`src/rtl/warp_controller.sv`:
```
// Per-warp instruction sequencer: fetch, decode, operand request, optional LSU wait, execute, PC update.
// Latency: one state per cycle; FETCH stalls until fetch_valid (bounded by FETCH_TIMEOUT), WAIT until lsu_done.
// Backpressure: fetch_req / lsu_req are held high until their completion strobe; no other flow control.
//
// Ports:
//   clk, reset            - rising-edge clock, asynchronous active-low reset
//   start, start_pc       - launch pulse (accepted in IDLE or DONE) and entry PC
//   fetch_req/addr/valid/data - instruction fetch handshake (addr always equals pc)
//   instruction           - registered fetched word for the decoder
//   decoded_*             - decoder flags for the current instruction
//   branch_taken/target   - ALU branch resolution, sampled in EXECUTE
//   lsu_req, lsu_done     - load/store unit handshake
//   warp_state, pc, done, fetch_error, retired_count - status

`ifndef DATA_WIDTH
`define DATA_WIDTH 32
`endif

module warp_controller #(
    parameter int DATA_WIDTH    = `DATA_WIDTH,
    parameter int INSTR_WIDTH   = 32,
    parameter int FETCH_TIMEOUT = 255,
    parameter int ADDR_WIDTH    = 8
) (
    input  logic                   clk,
    input  logic                   reset,
    input  logic                   start,
    input  logic [ADDR_WIDTH-1:0]  start_pc,
    output logic                   fetch_req,
    output logic [ADDR_WIDTH-1:0]  fetch_addr,
    input  logic                   fetch_valid,
    input  logic [INSTR_WIDTH-1:0] fetch_data,
    output logic [INSTR_WIDTH-1:0] instruction,
    input  logic                   decoded_mem_access,
    input  logic                   decoded_halt,
    input  logic                   decoded_branch,
    input  logic                   branch_taken,
    input  logic [ADDR_WIDTH-1:0]  branch_target,
    output logic                   lsu_req,
    input  logic                   lsu_done,
    output logic [2:0]             warp_state,
    output logic [ADDR_WIDTH-1:0]  pc,
    output logic                   done,
    output logic                   fetch_error,
    output logic [DATA_WIDTH-1:0]  retired_count
);

    typedef enum logic [2:0] {
        WARP_IDLE    = 3'd0,
        WARP_FETCH   = 3'd1,
        WARP_DECODE  = 3'd2,
        WARP_REQUEST = 3'd3,
        WARP_WAIT    = 3'd4,
        WARP_EXECUTE = 3'd5,
        WARP_UPDATE  = 3'd6,
        WARP_DONE    = 3'd7
    } warp_state_e;

    // The counter only needs to reach FETCH_TIMEOUT-1: the stalled cycle that
    // sees that value is the last one allowed.
    localparam int CW = (FETCH_TIMEOUT > 1) ? $clog2(FETCH_TIMEOUT) : 1;
    localparam logic [CW-1:0] CNT_LAST = CW'(FETCH_TIMEOUT - 1);

    warp_state_e            state_q, state_d;
    logic [ADDR_WIDTH-1:0]  pc_q, pc_d;
    logic [ADDR_WIDTH-1:0]  npc_q, npc_d;
    logic [INSTR_WIDTH-1:0] instr_q, instr_d;
    logic [DATA_WIDTH-1:0]  ret_q, ret_d;
    logic                   err_q, err_d;
    logic [CW-1:0]          cnt_q, cnt_d;

    always_ff @(posedge clk or negedge reset) begin
        if (!reset) begin
            state_q <= WARP_IDLE;
            pc_q    <= '0;
            npc_q   <= '0;
            instr_q <= '0;
            ret_q   <= '0;
            err_q   <= 1'b0;
            cnt_q   <= '0;
        end else begin
            state_q <= state_d;
            pc_q    <= pc_d;
            npc_q   <= npc_d;
            instr_q <= instr_d;
            ret_q   <= ret_d;
            err_q   <= err_d;
            cnt_q   <= cnt_d;
        end
    end

    always_comb begin
        state_d = state_q;
        pc_d    = pc_q;
        npc_d   = npc_q;
        instr_d = instr_q;
        ret_d   = ret_q;
        err_d   = err_q;
        cnt_d   = cnt_q;

        unique case (state_q)
            WARP_IDLE, WARP_DONE: begin
                if (start) begin
                    state_d = WARP_FETCH;
                    pc_d    = start_pc;
                    ret_d   = '0;
                    err_d   = 1'b0;
                    cnt_d   = '0;
                end
            end
            WARP_FETCH: begin
                // A valid arriving on the final allowed cycle still wins.
                if (fetch_valid) begin
                    instr_d = fetch_data;
                    cnt_d   = '0;
                    state_d = WARP_DECODE;
                end else if (cnt_q == CNT_LAST) begin
                    err_d   = 1'b1;
                    cnt_d   = '0;
                    state_d = WARP_DONE;
                end else begin
                    cnt_d = cnt_q + CW'(1);
                end
            end
            WARP_DECODE: state_d = WARP_REQUEST;
            WARP_REQUEST: state_d = decoded_mem_access ? WARP_WAIT : WARP_EXECUTE;
            WARP_WAIT: begin
                if (lsu_done) state_d = WARP_EXECUTE;
            end
            WARP_EXECUTE: begin
                // Branch outcome is only valid now, so the next PC is captured
                // here and applied one cycle later in UPDATE.
                npc_d   = (decoded_branch && branch_taken) ? branch_target
                                                            : pc_q + ADDR_WIDTH'(1);
                state_d = WARP_UPDATE;
            end
            WARP_UPDATE: begin
                pc_d    = npc_q;
                ret_d   = ret_q + DATA_WIDTH'(1);
                state_d = decoded_halt ? WARP_DONE : WARP_FETCH;
            end
            default: state_d = WARP_IDLE;
        endcase
    end

    assign fetch_req     = (state_q == WARP_FETCH);
    assign lsu_req       = (state_q == WARP_WAIT);
    assign done          = (state_q == WARP_DONE);
    assign fetch_addr    = pc_q;
    assign pc            = pc_q;
    assign instruction   = instr_q;
    assign retired_count = ret_q;
    assign fetch_error   = err_q;
    assign warp_state    = state_q;

endmodule
```
`config.mk`:
```
export PLATFORM = ihp-sg13g2
export DESIGN_NAME = warp_controller
export DESIGN_NICKNAME = d
export VERILOG_FILES = /design/src/rtl/warp_controller.sv
export SDC_FILE = /design/constraint.sdc
export NUM_CORES = 1
export LEC_CHECK = 0
export ABC_AREA = 1
export ABC_CLOCK_PERIOD_IN_PS = 2450
export BUFFER_PORTS_ARGS = -buffer_cell sg13g2_buf_4
export CAP_MARGIN = 20
export CELL_PAD_IN_SITES_DETAIL_PLACEMENT = 2
export CELL_PAD_IN_SITES_GLOBAL_PLACEMENT = 2
export CORE_ASPECT_RATIO = 1.2
export CORE_MARGIN = 30
export CORE_UTILIZATION = 30
export DETAILED_ROUTE_END_ITERATION = 6
export PLACE_DENSITY = 0.86
export SLEW_MARGIN = 30
export SYNTH_ARGS = -nofsm -noshare
export SYNTH_HDL_FRONTEND = slang
export SYNTH_SLANG_ARGS = --single-unit
export TNS_END_PERCENT = 10
```
`constraint.sdc`:
```
create_clock -name clk -period 2.45 [get_ports clk]
set_input_delay 0.1225 -clock clk [delete_from_list [all_inputs] [get_ports clk]]
set_output_delay 0.1225 -clock clk [all_outputs]
set_load 0.05 [all_outputs]
```
`ihp-sg13g2_excerpts/config.mk`:
```
# From ihp-sg13g2/config.mk (excerpt)
# The design's config.mk overrides what is set with ?=.
export DONT_USE_CELLS += \
sg13g2_lgcp_1 \
sg13g2_sighold \
sg13g2_slgcp_1 \
sg13g2_dfrbp_2
export CORE_MARGIN ?= 17.5
export PLACE_DENSITY ?= 0.65
export MIN_ROUTING_LAYER    ?= Metal2
export MAX_ROUTING_LAYER    ?= Metal5
```
`ihp-sg13g2_excerpts/tech.lef`:
```
# From ihp-sg13g2/lef/sg13g2_tech.lef (excerpt)
LAYER Metal2
  TYPE ROUTING ;
  DIRECTION VERTICAL ;
  PITCH 0.48 ;
  WIDTH 0.20 ;
END Metal2
LAYER Metal3
  TYPE ROUTING ;
  DIRECTION HORIZONTAL ;
  PITCH 0.42 ;
  WIDTH 0.20 ;
END Metal3
LAYER Metal4
  TYPE ROUTING ;
  DIRECTION VERTICAL ;
  PITCH 0.48 ;
  WIDTH 0.20 ;
END Metal4
LAYER Metal5
  TYPE ROUTING ;
  DIRECTION HORIZONTAL ;
  PITCH 0.42 ;
  WIDTH 0.20 ;
END Metal5
# From ihp-sg13g2/lef/sg13g2_stdcell.lef (excerpt)
SITE CoreSite
  CLASS CORE ;
  SIZE 0.48 BY 3.78 ;
END CoreSite
```
`ihp-sg13g2_excerpts/setRC.tcl`:
```
# From ihp-sg13g2/setRC.tcl (excerpt)
# Resistance in kohm and capacitance in pF, per um of wire. Final timing uses extracted values instead.
set_layer_rc -layer Metal2 -resistance 2.53519E-03 -capacitance 1.69121E-04
set_layer_rc -layer Metal3 -resistance 1.54329E-03 -capacitance 1.82832E-04
set_layer_rc -layer Metal4 -resistance 6.31424E-04 -capacitance 1.66454E-04
set_layer_rc -layer Metal5 -resistance 6.84051E-04 -capacitance 8.57431E-05
set_wire_rc -signal -resistance 2.07259E-03 -capacitance 1.73072E-04
set_wire_rc -clock -resistance 2.48603E-03 -capacitance 1.44812E-04
```
`ihp-sg13g2_excerpts/cells.lib`:
```
/* Excerpt of the cell library that the flow read, with its values unchanged. Cells: for some kinds
   of gate, the type with the most total area after synthesis of the first run. It also covers part
   of the worst setup path after synthesis of the first run. Delay tables are given for some arcs of
   that path. Everything else is left out. */
/* ihp-sg13g2/lib/sg13g2_stdcell_typ_1p20V_25C.lib */
library (sg13g2_stdcell_typ_1p20V_25C) {
  delay_model : table_lookup;
  capacitive_load_unit (1,pf);
  leakage_power_unit : "1pW";
  time_unit : "1ns";
  voltage_unit : "1V";
  input_threshold_pct_fall : 50;
  input_threshold_pct_rise : 50;
  nom_temperature : 25;
  nom_voltage : 1.2;
  output_threshold_pct_fall : 50;
  output_threshold_pct_rise : 50;
  slew_lower_threshold_pct_fall : 20;
  slew_lower_threshold_pct_rise : 20;
  slew_upper_threshold_pct_fall : 80;
  slew_upper_threshold_pct_rise : 80;
  operating_conditions (sg13g2_stdcell_typ_1p20V_25C) {
    process : 1;
    temperature : 25;
    voltage : 1.2;
  }
  lu_table_template (TIMING_DELAY_7x7ds1) {
    variable_1 : input_net_transition;
    variable_2 : total_output_net_capacitance;
  }
  cell (sg13g2_dfrbpq_1) {
    area : 48.9888;
    cell_leakage_power : 510.516;
    pin (Q) {
      direction : "output";
      function : "IQ";
      max_capacitance : 0.3;
      timing () {
        related_pin : "CLK";
        timing_sense : non_unate;
        timing_type : rising_edge;
        cell_rise (TIMING_DELAY_7x7ds1) {
          index_1 ("0.0186, 0.0966, 0.174, 0.3294, 0.6408, 1.263, 2.5074");
          index_2 ("0.001, 0.0234, 0.039, 0.0648, 0.108, 0.18, 0.3");
          values ( \
            "0.156312, 0.221556, 0.264872, 0.336742, 0.456284, 0.655461, 0.98727", \
            "0.193883, 0.259702, 0.303134, 0.374646, 0.494267, 0.693571, 1.02603", \
            "0.219552, 0.28525, 0.328671, 0.400172, 0.519756, 0.718981, 1.05283", \
            "0.258003, 0.323679, 0.367198, 0.438686, 0.558207, 0.75734, 1.0894", \
            "0.313349, 0.378983, 0.422406, 0.494019, 0.613563, 0.812697, 1.14462", \
            "0.389671, 0.455303, 0.498808, 0.570266, 0.689911, 0.889149, 1.22102", \
            "0.492522, 0.55849, 0.601935, 0.673454, 0.793027, 0.992345, 1.32417" \
          );
        }
      }
    }
    pin (CLK) {
      direction : "input";
      capacitance : 0.00276968;
    }
    pin (D) {
      direction : "input";
      capacitance : 0.00141962;
    }
    pin (RESET_B) {
      direction : "input";
      capacitance : 0.00508666;
    }
    ff (IQ,IQN) {
      clear : "RESET_B'";
      clocked_on : "CLK";
      next_state : "D";
    }
  }
  cell (sg13g2_inv_1) {
    area : 5.4432;
    cell_leakage_power : 63.0032;
    pin (Y) {
      direction : "output";
      function : "!(A)";
      max_capacitance : 0.3;
    }
    pin (A) {
      direction : "input";
      capacitance : 0.00286745;
    }
  }
  cell (sg13g2_mux2_1) {
    area : 18.144;
    cell_leakage_power : 246.339;
    pin (X) {
      direction : "output";
      function : "(!S*A0)+(S*A1)";
      max_capacitance : 0.3;
    }
    pin (A0) {
      direction : "input";
      capacitance : 0.00278055;
    }
    pin (A1) {
      direction : "input";
      capacitance : 0.00288461;
    }
    pin (S) {
      direction : "input";
      capacitance : 0.00505031;
    }
  }
  cell (sg13g2_nand2_1) {
    area : 7.2576;
    cell_leakage_power : 81.2456;
    pin (Y) {
      direction : "output";
      function : "!(A*B)";
      max_capacitance : 0.3;
    }
    pin (A) {
      direction : "input";
      capacitance : 0.00288593;
    }
    pin (B) {
      direction : "input";
      capacitance : 0.00297812;
    }
  }
  cell (sg13g2_nand3_1) {
    area : 9.072;
    pin (Y) {
      direction : "output";
      function : "!(A*B*C)";
      max_capacitance : 0.3;
      timing () {
        related_pin : "A";
        timing_sense : negative_unate;
        timing_type : combinational;
        cell_fall (TIMING_DELAY_7x7ds1) {
          index_1 ("0.0186, 0.0966, 0.174, 0.3294, 0.6408, 1.263, 2.5074");
          index_2 ("0.001, 0.0234, 0.039, 0.0648, 0.108, 0.18, 0.3");
          values ( \
            "0.0439296, 0.180243, 0.273306, 0.426913, 0.684112, 1.11264, 1.82685", \
            "0.0694206, 0.217081, 0.310674, 0.464647, 0.722055, 1.15111, 1.86538", \
            "0.0856332, 0.252329, 0.347774, 0.502035, 0.759518, 1.18809, 1.90242", \
            "0.108146, 0.311207, 0.416124, 0.575859, 0.834069, 1.2623, 1.97746", \
            "0.140848, 0.401689, 0.527262, 0.708536, 0.98259, 1.41476, 2.12781", \
            "0.187646, 0.531913, 0.692326, 0.915855, 1.23504, 1.70455, 2.43509", \
            "0.254861, 0.712685, 0.926169, 1.21319, 1.61689, 2.17871, 2.99382" \
          );
        }
      }
    }
    pin (A) {
      direction : "input";
      capacitance : 0.00287977;
    }
    pin (B) {
      direction : "input";
      capacitance : 0.00300949;
    }
    pin (C) {
      direction : "input";
      capacitance : 0.00297917;
    }
  }
  cell (sg13g2_nor2b_1) {
    area : 9.072;
    pin (Y) {
      direction : "output";
      function : "!(A+!B_N)";
      max_capacitance : 0.3;
      timing () {
        related_pin : "A";
        timing_sense : negative_unate;
        timing_type : combinational;
        cell_fall (TIMING_DELAY_7x7ds1) {
          index_1 ("0.0186, 0.0966, 0.174, 0.3294, 0.6408, 1.263, 2.5074");
          index_2 ("0.001, 0.0234, 0.039, 0.0648, 0.108, 0.18, 0.3");
          values ( \
            "0.0218649, 0.0737125, 0.108211, 0.165156, 0.260477, 0.419347, 0.684112", \
            "0.0430792, 0.119788, 0.157283, 0.215415, 0.310776, 0.469645, 0.734273", \
            "0.0544813, 0.15415, 0.198173, 0.261727, 0.359744, 0.518857, 0.783385", \
            "0.0687593, 0.205549, 0.262289, 0.339516, 0.449647, 0.615229, 0.880707", \
            "0.0872191, 0.280762, 0.358065, 0.460062, 0.597672, 0.79008, 1.07372", \
            "0.108967, 0.384378, 0.495463, 0.635317, 0.822715, 1.06855, 1.40809", \
            "0.130693, 0.515384, 0.677396, 0.882971, 1.1426, 1.48354, 1.92662" \
          );
        }
      }
    }
    pin (A) {
      direction : "input";
      capacitance : 0.00292348;
    }
    pin (B_N) {
      direction : "input";
      capacitance : 0.00226593;
    }
  }
  cell (sg13g2_o21ai_1) {
    area : 9.072;
    cell_leakage_power : 126.64;
    pin (Y) {
      direction : "output";
      function : "!((A1+A2)*B1)";
      max_capacitance : 0.3;
    }
    pin (A1) {
      direction : "input";
      capacitance : 0.00337155;
    }
    pin (A2) {
      direction : "input";
      capacitance : 0.0033406;
    }
    pin (B1) {
      direction : "input";
      capacitance : 0.00320963;
    }
  }
}
```
# Cells and area after synthesis of the first run, for the excerpt's cell types
synth_cell_usage:
  columns: ["cell", "count", "total_area_um2"]
  rows:
  - ["dfrbpq_1", 92, 4507.0]
  - ["mux2_1", 32, 580.6]
  - ["inv_1", 90, 489.9]
  - ["nand2_1", 67, 486.3]
  - ["nand3_1", 39, 353.8]
  - ["o21ai_1", 33, 299.4]
  - ["nor2b_1", 2, 18.1]
  - ["other types (14)", 131, 1233.4]
  - ["total", 486, 7968.5]

# Cell delays on the worst setup path before layout of the first run
# OpenSTA, ideal clock, no wires.
synth_path_start:
  path_type: "reg-to-reg"
  launch_clk_at_ns: 0.0000
synth_path_arcs:
  columns: ["cell", "pins", "edge_in_out", "input_transition_ns", "load_pF", "arc_delay_ns", "t_out_ns"]
  rows:
  - ["dfrbpq_1", "CLK to Q", "rise to rise", 0.0000, 0.0650, 0.3282, 0.3282]
  - ["nand3_1", "A to Y", "rise to fall", 0.2697, 0.0140, 0.2092, 0.5373]
  - ["nor3_2", "C to Y", "fall to rise", 0.1743, 0.0117, 0.1373, 0.6747]
  - ["nand4_1", "A to Y", "rise to fall", 0.1291, 0.0142, 0.2043, 0.8790]
  - ["nor3_2", "C to Y", "fall to rise", 0.2111, 0.0117, 0.1442, 1.0232]
  - ["nand4_1", "A to Y", "rise to fall", 0.1341, 0.0142, 0.2061, 1.2293]
  - ["nor3_2", "C to Y", "fall to rise", 0.2111, 0.0117, 0.1442, 1.3734]
  - ["nand4_1", "A to Y", "rise to fall", 0.1341, 0.0142, 0.2064, 1.5798]
  - ["nor3_1", "C to Y", "fall to rise", 0.2114, 0.0058, 0.1510, 1.7309]
  - ["nand4_1", "A to Y", "rise to fall", 0.1387, 0.0142, 0.2073, 1.9382]
  - ["nor3_2", "C to Y", "fall to rise", 0.2090, 0.0058, 0.1134, 2.0516]
  - ["nand4_1", "A to Y", "rise to fall", 0.1007, 0.0083, 0.1452, 2.1968]
  - ["nor3_2", "C to Y", "fall to rise", 0.1518, 0.0030, 0.0895, 2.2863]
  - ["nor2b_1", "A to Y", "rise to fall", 0.0767, 0.0031, 0.0442, 2.3305]
  - ["nor2_1", "A to Y", "fall to rise", 0.0286, 0.0014, 0.0474, 2.3779]
synth_capture:
  arrival_ns: 2.3779
  required_time_ns: 2.3287
  setup_slack_ns: -0.0492

==> results of run 1 <==
## Yosys cell counts, drive strengths merged
| cell | number |
|---|---|
| buf | 22 |
| dfrbpq | 92 |
| and3 | 2 |
| o21ai | 33 |
| xnor2 | 1 |
| a21oi | 23 |
| inv | 90 |
| nor2b | 2 |
| nor4 | 2 |
| nand3 | 39 |
| nor2 | 31 |
| a221oi | 8 |
| nand2 | 67 |
| and2 | 1 |
| a22oi | 10 |
| nand2b | 1 |
| mux2 | 32 |
| nor3 | 25 |
| nand4 | 5 |
## routing by layer
layer	routed length, µm	part of all wire	up-vias	GRT usage
Metal5	0	0	-	0
Metal4	435	0.016	0	0
Metal3	8650	0.32	72	0.0780
Metal2	18200	0.67	2257	0.208
Metal1	-	-	2167	-
## report_power, final
group	internal [W]	switching [W]	total, W
logic	0.000876	0.00161	0.00249
registers	0.00269	0.000216	0.00290
clock network	0.00103	0.000517	0.00155
## cell type report
cell class	count	area [µm²]	share of cell area
sequential	92	4510	0.384
inverter	90	494	0.0420
multi-input combinational	282	2850	0.242
clock buffer	28	829	0.0706
timing repair buffer	246	3040	0.259
clock inverter	4	21.8	0.00185
## final timing paths
check                                 startpoint                 to  slack, ns  cells past startpoint
max in group asynchronous                  reset      fetch_addr[3]       1.66                      4
worst min-delay path              fetch_data[27]    instruction[27]       0.02                      2
min in group asynchronous                  reset    instruction[23]       0.03                      1
worst min register to register          cnt_q[7]           cnt_q[7]       0.30                      2
worst max register to register  retired_count[2]  retired_count[31]       0.13                     17
worst max-delay path            retired_count[2]  retired_count[31]       0.13                     17
## through the flow
stage	TNS [ns]	instances	util	hold slack [ns]	cell area, µm²
6_report	0	742	0.446	0.0169	11800
3_5_place_dp	-0.0452	648	0.387	0.291	10200
5_1_grt	-0.565	742	0.446	-0.00708	11800
2_1_floorplan	0	486	-	0.220	7970
3_3_place_gp	0	648	0.387	0.276	10200
4_1_cts	0	724	0.433	0.00199	11400
## state kept, by name, indices dropped and copies added, names as in the netlist
register / flops
instruction: 32
retired_count: 32
cnt_q: 8
fetch_addr: 8
npc_q: 8
warp_state: 3
fetch_error: 1
## cells by family (layout without fill, tap and decap cells)
kind of cell	Yosys count	in the layout	synth area share
xor+xnor	1	1	0.00182
buf+inv	112	368	0.0815
simple gates	175	175	0.186
flops	92	92	0.566
mux	32	32	0.0729
compound gates	74	74	0.0919
## what timing repair did
item                       CTS  global route
pin swaps                   12            12
gates cloned                 0             0
gates resized for setup      2            13
setup buffers               39             8
hold endpoints to repair     5            18
hold buffers                 5            18
setup endpoints to repair    3            16
## layout by cell type (no fill, tap or decap), drive strengths merged, types with 23 or more instances in the layout
cell	n
dfrbpq	92
inv	94
buf	251
nand3	39
nor2	31
a21oi	23
nand2	67
nor3	25
mux2	32
o21ai	33
dlygate4sd3	23
==> metrics.txt, run 1 <==
status finished with violations; starting density of the core 0.302; # setup viols final 0; I/O pins 144; Clock Latency Late Sink 0.30 ns; Detailed Place HPWL 19.3 mm; Setup CP Type reg -> reg; Peak VDD IR 0.0101 V; largest net degree at the start of global routing 17; share of post-route cells with drive strength above 1 0.253; Final WS setup 0.133 ns; Worst-Margin Slew 0.284 ns; n_taps 0; yosys warns 1; total number of vias 4496; HP Class in -> reg; GR Overflow Total 0; crit start category flop; RSZ-0062 raised after global routing yes; final WL 27.3 mm; DRT antenna net count 0; vias in the first global route 4588; first-pass GRT wire length 37.6 mm; # fillers 1689; Antenna diodes 0; final hold vios 0; CP Capture Type flop; Routed WL per cell 36.8 µm; Power Density 591 nW/µm²; failing checks max-fanout violations; Tmin final 2.32 ns; overall power 0.00694 W; leakage 992 nW; max-cap viol count 0; sequential fraction of the synthesis area 0.566; Total Routing Usage GR 0.0684; Buf/Inv on CP 2; Max stage delay cell, worst path dfrbpq_2; initial antenna violation count 0; CTS tree built; clk sink count 92; H-tree depth 4; die width 209 µm; max_slew headroom 0.887; Final #Nets 786; cell area after synthesis 7970 µm²; clock root buffer buf_8; number of DRC markers in iteration 0 291; worst path arrival time 2.50 ns; post-synth net total 543; num rows 47; CP max FO 3; Worst EP required 2.63 ns; period utilisation layout 0.946; vias per cell 6.06; Synth top area share 0.566; max-fanout violation count 1; Crit path largest cell delay 0.19 ns; CP most frequent cell nor3_2; area leader, netlist dfrbpq_1; area of the die 49800 µm²; number of port buffers 143; Max Fclk 0.432 GHz; post-synth cell types 21; Setup Skew 0.00691 ns; DRT Pass-1 Iters 4; Area contributors post-synth dfrbpq_1 (57%), mux2_1 (7.3%), inv_1 (6.1%), nand2_1 (6.1%), nand3_1 (4.4%); CP delay by family, top simple AND/OR/NAND/NOR gates; worst slack, placed -0.0418 ns; Synth Register Bits 92; clk buf depth 2; Core Box Area 26400 µm²; drc violations 0; fin. max-slew vios 0; Avg Inst Size Synth 16.4 µm²; Mapped Cells 486; clk slew on worst S/H paths 0.03 ns; Area Overhead vs Synth 47.5%; CP Cell Sequence nand3_1, nor3_2, nand4_1, nor3_2, nand4_1, nor3_2, nand4_1, buf_2, nor2_2, nand3_1, nor3_2, nand3_1, buf_1, nor3_2, nand3_1, a21oi_2, nor2_1; Final Wtd Congestion 0.545; total CTS buffers 17; Die Height 239 µm
(Power assumes the default switching activity.)
==> inputs of run 2 (changes only) <==
--- a/config.mk
+++ b/config.mk
@@ -9,12 +9,13 @@
 export ABC_CLOCK_PERIOD_IN_PS = 2450
 export BUFFER_PORTS_ARGS = -buffer_cell sg13g2_buf_4
 export CAP_MARGIN = 20
-export CELL_PAD_IN_SITES_DETAIL_PLACEMENT = 2
-export CELL_PAD_IN_SITES_GLOBAL_PLACEMENT = 2
+export CELL_PAD_IN_SITES_DETAIL_PLACEMENT = 1
+export CELL_PAD_IN_SITES_GLOBAL_PLACEMENT = 1
 export CORE_ASPECT_RATIO = 1.2
 export CORE_MARGIN = 30
-export CORE_UTILIZATION = 30
+export CORE_UTILIZATION = 37
 export DETAILED_ROUTE_END_ITERATION = 6
+export HOLD_SLACK_MARGIN = 0.05
 export PLACE_DENSITY = 0.86
 export SLEW_MARGIN = 30
 export SYNTH_ARGS = -nofsm -noshare
==> metrics.txt, run 2 (synthesized netlist as in run 1, its figures left out) <==
status finished with violations (unchanged); failing checks max-fanout violations (unchanged); Final #Nets 782 (was 786); Worst-Margin Slew 0.273 ns (was 0.284 ns); number of DRC markers in iteration 0 196 (was 291); share of post-route cells with drive strength above 1 0.241 (was 0.253); HP Class in -> reg (unchanged); clk sink count 92 (unchanged); Peak VDD IR 0.00519 V (was 0.0101 V); Setup CP Type reg -> reg (unchanged); Core Box Area 21200 µm² (was 26400 µm²); RSZ-0062 raised after global routing yes (unchanged); Tmin final 2.41 ns (was 2.32 ns); CP max FO 5 (was 3); period utilisation layout 0.983 (was 0.946); Switching Fraction 0.323 (was 0.338); Detailed Place HPWL 17.0 mm (was 19.3 mm); initial antenna violation count 0 (unchanged); Clock Latency Late Sink 0.29 ns (was 0.30 ns); Final Util 0.563 (was 0.446); CTS tree built (unchanged); starting density of the core 0.376 (was 0.302); wire length on Metal2 12.5 mm (was 18.2 mm); drc violations 0 (unchanged); n_taps 0 (unchanged); largest net degree at the start of global routing 17 (unchanged); Gate power share 0.356 (was 0.359); Power Density 572 nW/µm² (was 591 nW/µm²); Area Overhead vs Synth 49.6% (was 47.5%); Setup TNS 0 ns (unchanged); internal power 0.00461 W (was 0.00460 W); DRT Pass-1 Iters 4 (unchanged); num rows 42 (was 47); clock share of power 0.221 (was 0.223); number of port buffers 143 (unchanged); fin. max-slew vios 0 (unchanged); overall power 0.00682 W (was 0.00694 W); NetSw 0.00220 W (was 0.00235 W); CP Capture Type flop (unchanged); # setup viols final 0 (unchanged); area of the die 42800 µm² (was 49800 µm²); max_slew headroom 0.891 (was 0.887); share of power burned in registers 0.423 (was 0.418); CP Cell Sequence nand3_1, nor3_2, nand4_1, nor3_2, nand4_1, nor3_2, nand4_1, buf_4, nor3_2, nand4_1, nor3_2, nand4_1, nor3_2, nor2b_1, nor2_1 (was nand3_1, nor3_2, nand4_1, nor3_2, nand4_1, nor3_2, nand4_1, buf_2, nor2_2, nand3_1, nor3_2, nand3_1, buf_1, nor3_2, nand3_1, a21oi_2, nor2_1); worst path arrival time 2.58 ns (was 2.50 ns); total number of vias 4170 (was 4496); final hold vios 0 (unchanged); Worst EP required 2.62 ns (was 2.63 ns); clk buf depth 2 (unchanged); CP most frequent cell nor3_2 (unchanged); Die Height 221 µm (was 239 µm); Crit path largest cell delay 0.21 ns (was 0.19 ns); Max stage delay cell, worst path dfrbpq_2 (unchanged); routed wl Metal4 491 µm (was 435 µm); I/O pins 144 (unchanged); total CTS buffers 17 (unchanged); leakage 610 nW (was 992 nW); first-pass GRT wire length 33.0 mm (was 37.6 mm); max-cap viol count 0 (unchanged); clock root buffer buf_8 (unchanged); most frequent cells in the layout buf_4 (145), inv_1 (94), dfrbpq_1 (89) (was buf_4 (143), inv_1 (92), dfrbpq_1 (89)); most common cell after layout, fill and taps aside buf_4 (unchanged); Placed Cells 645 (was 648); Final Wtd Congestion 0.584 (was 0.545); vias per cell 5.65 (was 6.06); Routed WL per cell 30.4 µm (was 36.8 µm); Antenna diodes 0 (unchanged); non-filler cells, final 738 (was 742); Max Fclk 0.415 GHz (was 0.432 GHz); DRT antenna net count 0 (unchanged); Setup Skew 0.00357 ns (was 0.00691 ns); GR Overflow Total 0 (unchanged); max-fanout violation count 1 (unchanged); clk slew on worst S/H paths 0.03 ns (about the same); vias in the first global route 4490 (was 4588); die width 194 µm (was 209 µm); crit start category flop (unchanged); H-tree depth 4 (unchanged); Metal3 routed wirelength 9.50 mm (was 8.65 mm); final WL 22.4 mm (was 27.3 mm); Total Routing Usage GR 0.0693 (was 0.0684)
[run 2: path summary, 6_finish.rpt]
kind | start | slack (ns) | end | cells after the start
min in group asynchronous | reset | 0.42 | warp_state[0] | 2
min reg2reg | cnt_q[7] | 0.30 | cnt_q[7] | 2
max reg2reg | retired_count[1] | 0.04 | retired_count[31] | 15
min | branch_target[1] | 0.06 | npc_q[1] | 3
max | retired_count[1] | 0.04 | retired_count[31] | 15
max in group asynchronous | reset | 1.35 | instruction[28] | 5
[run 2: power by group through the flow]
stage	logic [W]	clock network [W]	registers, W
finish	0.00243	0.00151	0.00288
global route	0.00261	0.00159	0.00293
CTS	0.00244	0.00153	0.00288
detailed placement	0.00237	0	0.00289
global placement	0.00233	0	0.00287
floorplan	0.000861	0	0.00346
[run 2: area by class of cell]
type / instances / area, µm²
fill: 1369 / 9270
sequential: 92 / 4510
timing repair buffer: 242 / 3240
multi-input combinational: 282 / 2830
clock buffer: 28 / 829
inverter: 90 / 490
clock inverter: 4 / 21.8
[run 2: metrics by stage]
| stage | instance area, µm² | hold WS, ns | setup WS, ns |
|---|---|---|---|
| floorplan | 7970 | 0.220 | 0.0435 |
| global placement | 10200 | 0.280 | 0.0947 |
| detailed placement | 10200 | 0.287 | -0.107 |
| CTS | 11800 | 0.0533 | 0.0374 |
| global route | 11900 | 0.0770 | -0.193 |
| finish | 11900 | 0.0621 | 0.0411 |
[run 2: per-layer routing]
layer | GRT usage | up-vias | share of wire
Metal1 | - | 2177 | -
Metal2 | 0.177 | 1950 | 0.55
Metal3 | 0.104 | 43 | 0.42
Metal4 | 0.00365 | 0 | 0.022
Metal5 | 0 | - | 0
[run 2: what timing repair did]
item                                   in CTS  in global routing
pin swaps                                   2                  9
hold buffers                               47                  0
setup buffers                               2                 12
setup endpoints to repair                   4                  8
resized for setup                           0                  4
endpoints found under the hold margin      50                  0
[run 2: worst max-delay path, delay by kind of cell (launching register included)]
family | cells | cell delay [ns]
flops | 1 | 0.21
simple gates | 14 | 1.99
buf+inv | 1 | 0.12
==> inputs of run 3 (changes only) <==
--- a/config.mk
+++ b/config.mk
@@ -6,7 +6,7 @@
 export NUM_CORES = 1
 export LEC_CHECK = 0
 export ABC_AREA = 1
-export ABC_CLOCK_PERIOD_IN_PS = 2450
+export ABC_CLOCK_PERIOD_IN_PS = 2200
 export BUFFER_PORTS_ARGS = -buffer_cell sg13g2_buf_4
 export CAP_MARGIN = 20
 export CELL_PAD_IN_SITES_DETAIL_PLACEMENT = 1
==> constraint.sdc (replaced) <==
create_clock -name clk -period 2.2 [get_ports clk]
set_input_delay 0.11 -clock clk [delete_from_list [all_inputs] [get_ports clk]]
set_output_delay 0.11 -clock clk [all_outputs]
set_load 0.05 [all_outputs]
==> metrics.txt, run 3 (synthesized netlist as in run 1, its figures left out) <==
CTS tree built (unchanged); Final WS setup -0.0547 ns (was 0.0411 ns); DRT Pass-1 Iters 4 (unchanged); Tmin final 2.25 ns (was 2.41 ns); n_taps 0 (unchanged); placed cell areas 10200 µm² (about the same); Hold EP warp_state[0] (was npc_q[1]); DRT antenna net count 0 (unchanged); crit start category flop (unchanged); CP delay by family, top simple AND/OR/NAND/NOR gates (unchanged); Final #Nets 781 (was 782); Routed WL per cell 32.5 µm (was 30.4 µm); total number of vias 4279 (was 4170); HP Class in -> reg (unchanged); # setup viols final 3 (was 0); Detailed Place HPWL 17.5 mm (was 17.0 mm); worst slack, placed -0.171 ns (was -0.107 ns); GR Overflow Total 0 (unchanged); status finished with violations (unchanged); Setup CP Type reg -> reg (unchanged); number of DRC markers in iteration 0 202 (was 196); R2R cell count 17 (was 15); fin area 11900 µm² (about the same); clk slew on worst S/H paths 0.03 ns (about the same); WHS Path Cells 4 (was 3); Power Density 639 nW/µm² (was 572 nW/µm²); Total Routing Usage GR 0.0734 (was 0.0693); starting density of the core 0.376 (unchanged); share of post-route cells with drive strength above 1 0.255 (was 0.241); Area Overhead vs Synth 49.9% (was 49.6%); vias in the first global route 4581 (was 4490); Max stage delay cell, worst path dfrbpq_2 (unchanged); die width 194 µm (unchanged); CP Capture Type flop (unchanged); Core Box Area 21200 µm² (unchanged); most frequent cells in the layout buf_4 (144), inv_1 (92), dfrbpq_1 (88) (was buf_4 (145), inv_1 (94), dfrbpq_1 (89)); period utilisation layout 1.02 (was 0.983); max_slew headroom 0.856 (was 0.891); hold wc startpoint decoded_mem_access (was branch_target[1]); final hold vios 0 (unchanged); CP Cell Sequence nand3_1, nor3_2, nand4_1, nor3_2, nand4_1, buf_2, nor3_2, nand4_1, buf_4, nor2_2, nand3_1, nor3_2, nand3_1, nor3_2, nand3_1, a21oi_2, nor2_2 (was nand3_1, nor3_2, nand4_1, nor3_2, nand4_1, nor3_2, nand4_1, buf_4, nor3_2, nand4_1, nor3_2, nand4_1, nor3_2, nor2b_1, nor2_1); Worst R2R End retired_count[31] (unchanged); Clock Latency Late Sink 0.29 ns (about the same); clk sink count 92 (unchanged); most common cell after layout, fill and taps aside buf_4 (unchanged); final WL 23.9 mm (was 22.4 mm); Peak VDD IR 0.00659 V (was 0.00519 V); CP max FO 5 (unchanged); worst r2r src retired_count[1] (unchanged); largest net degree at the start of global routing 17 (unchanged); clk buf depth 2 (unchanged); number of port buffers 143 (unchanged); Setup TNS -0.110 ns (was 0 ns); leakage 606 nW (was 610 nW); fin. max-slew vios 0 (unchanged); drc violations 0 (unchanged); Worst-Margin Slew 0.361 ns (was 0.273 ns); Antenna diodes 0 (unchanged); area of the die 42800 µm² (unchanged); H-tree depth 4 (unchanged); I/O pins 144 (unchanged); worst path arrival time 2.43 ns (was 2.58 ns); Buf/Inv on CP 2 (was 1); r2r setup slk -0.05 ns (was 0.04 ns); max-cap viol count 0 (unchanged); max-fanout violation count 1 (unchanged); Setup Skew 0.00547 ns (was 0.00357 ns); Crit path largest cell delay 0.21 ns (about the same); Max Fclk 0.444 GHz (was 0.415 GHz); failing checks max-fanout violations, negative setup slack (was max-fanout violations); initial antenna violation count 0 (unchanged); num rows 42 (unchanged); vias per cell 5.81 (was 5.65); Worst EP required 2.37 ns (was 2.62 ns); CP most frequent cell nor3_2 (unchanged); Die Height 221 µm (unchanged); first-pass GRT wire length 34.8 mm (was 33.0 mm); RSZ-0062 raised after global routing yes (unchanged); clock root buffer buf_8 (unchanged); total CTS buffers 17 (unchanged); Final Wtd Congestion 0.578 (was 0.584)
[run 3: cell types whose count changed in the layout (fill, tap and decap cells not counted), sizes merged]
cell         before  now
buf             223  219
dlygate4sd3      47   49
[run 3: metal layers]
metal	GRT usage	up-vias	wire, µm
Metal1	-	2160	-
Metal2	0.195	2066	13600
Metal3	0.106	53	9770
Metal4	0.00271	0	536
Metal5	0	-	0
[run 3: how the worst max path moves through the flow]
stage / from / endpoint / slack (ns) / cells after the start
global placement: retired_count[1] / retired_count[31] / -0.02 / 14
floorplan: retired_count[1] / retired_count[31] / -0.20 / 14
CTS: retired_count[0] / retired_count[29] / -0.10 / 17
detailed placement: retired_count[1] / retired_count[29] / -0.17 / 16
finish: retired_count[1] / retired_count[31] / -0.05 / 17
global route: retired_count[1] / retired_count[31] / -0.25 / 17
[run 3: repair_timing]
item	in CTS	in global routing
setup buffers	6	4
endpoints found under the setup margin	10	10
hold buffers	49	0
hold endpoints to repair	50	0
resized for setup	1	12
pin swaps	5	7
[run 3: stage by stage]
stage	instances	utilization	power [W]	hold WS [ns]
2_1_floorplan	486	-	0.00481	0.207
3_3_place_gp	646	0.480	0.00580	0.281
3_5_place_dp	646	0.480	0.00588	0.279
4_1_cts	732	0.561	0.00765	0.0568
5_1_grt	736	0.564	0.00794	0.0858
6_report	736	0.564	0.00763	0.0882
[run 3: power breakdown]
part           switching (W)  internal, W  total [W]
sequential          0.000225      0.00299    0.00322
clock               0.000543      0.00114    0.00169
combinational        0.00173     0.000996    0.00273
[run 3: area by class of cell]
cell class,instances,area [µm²]
multi-input combinational,282,2840
sequential,92,4510
clock buffer,27,822
clock inverter,4,21.8
timing repair buffer,241,3250
fill,1384,9240
inverter,90,497
[run 3: worst min-delay path: stages]
cell and delay [ns]:
buf_4 0.07, nand2_1 0.05, nand2_1 0.04, a22oi_1 0.07
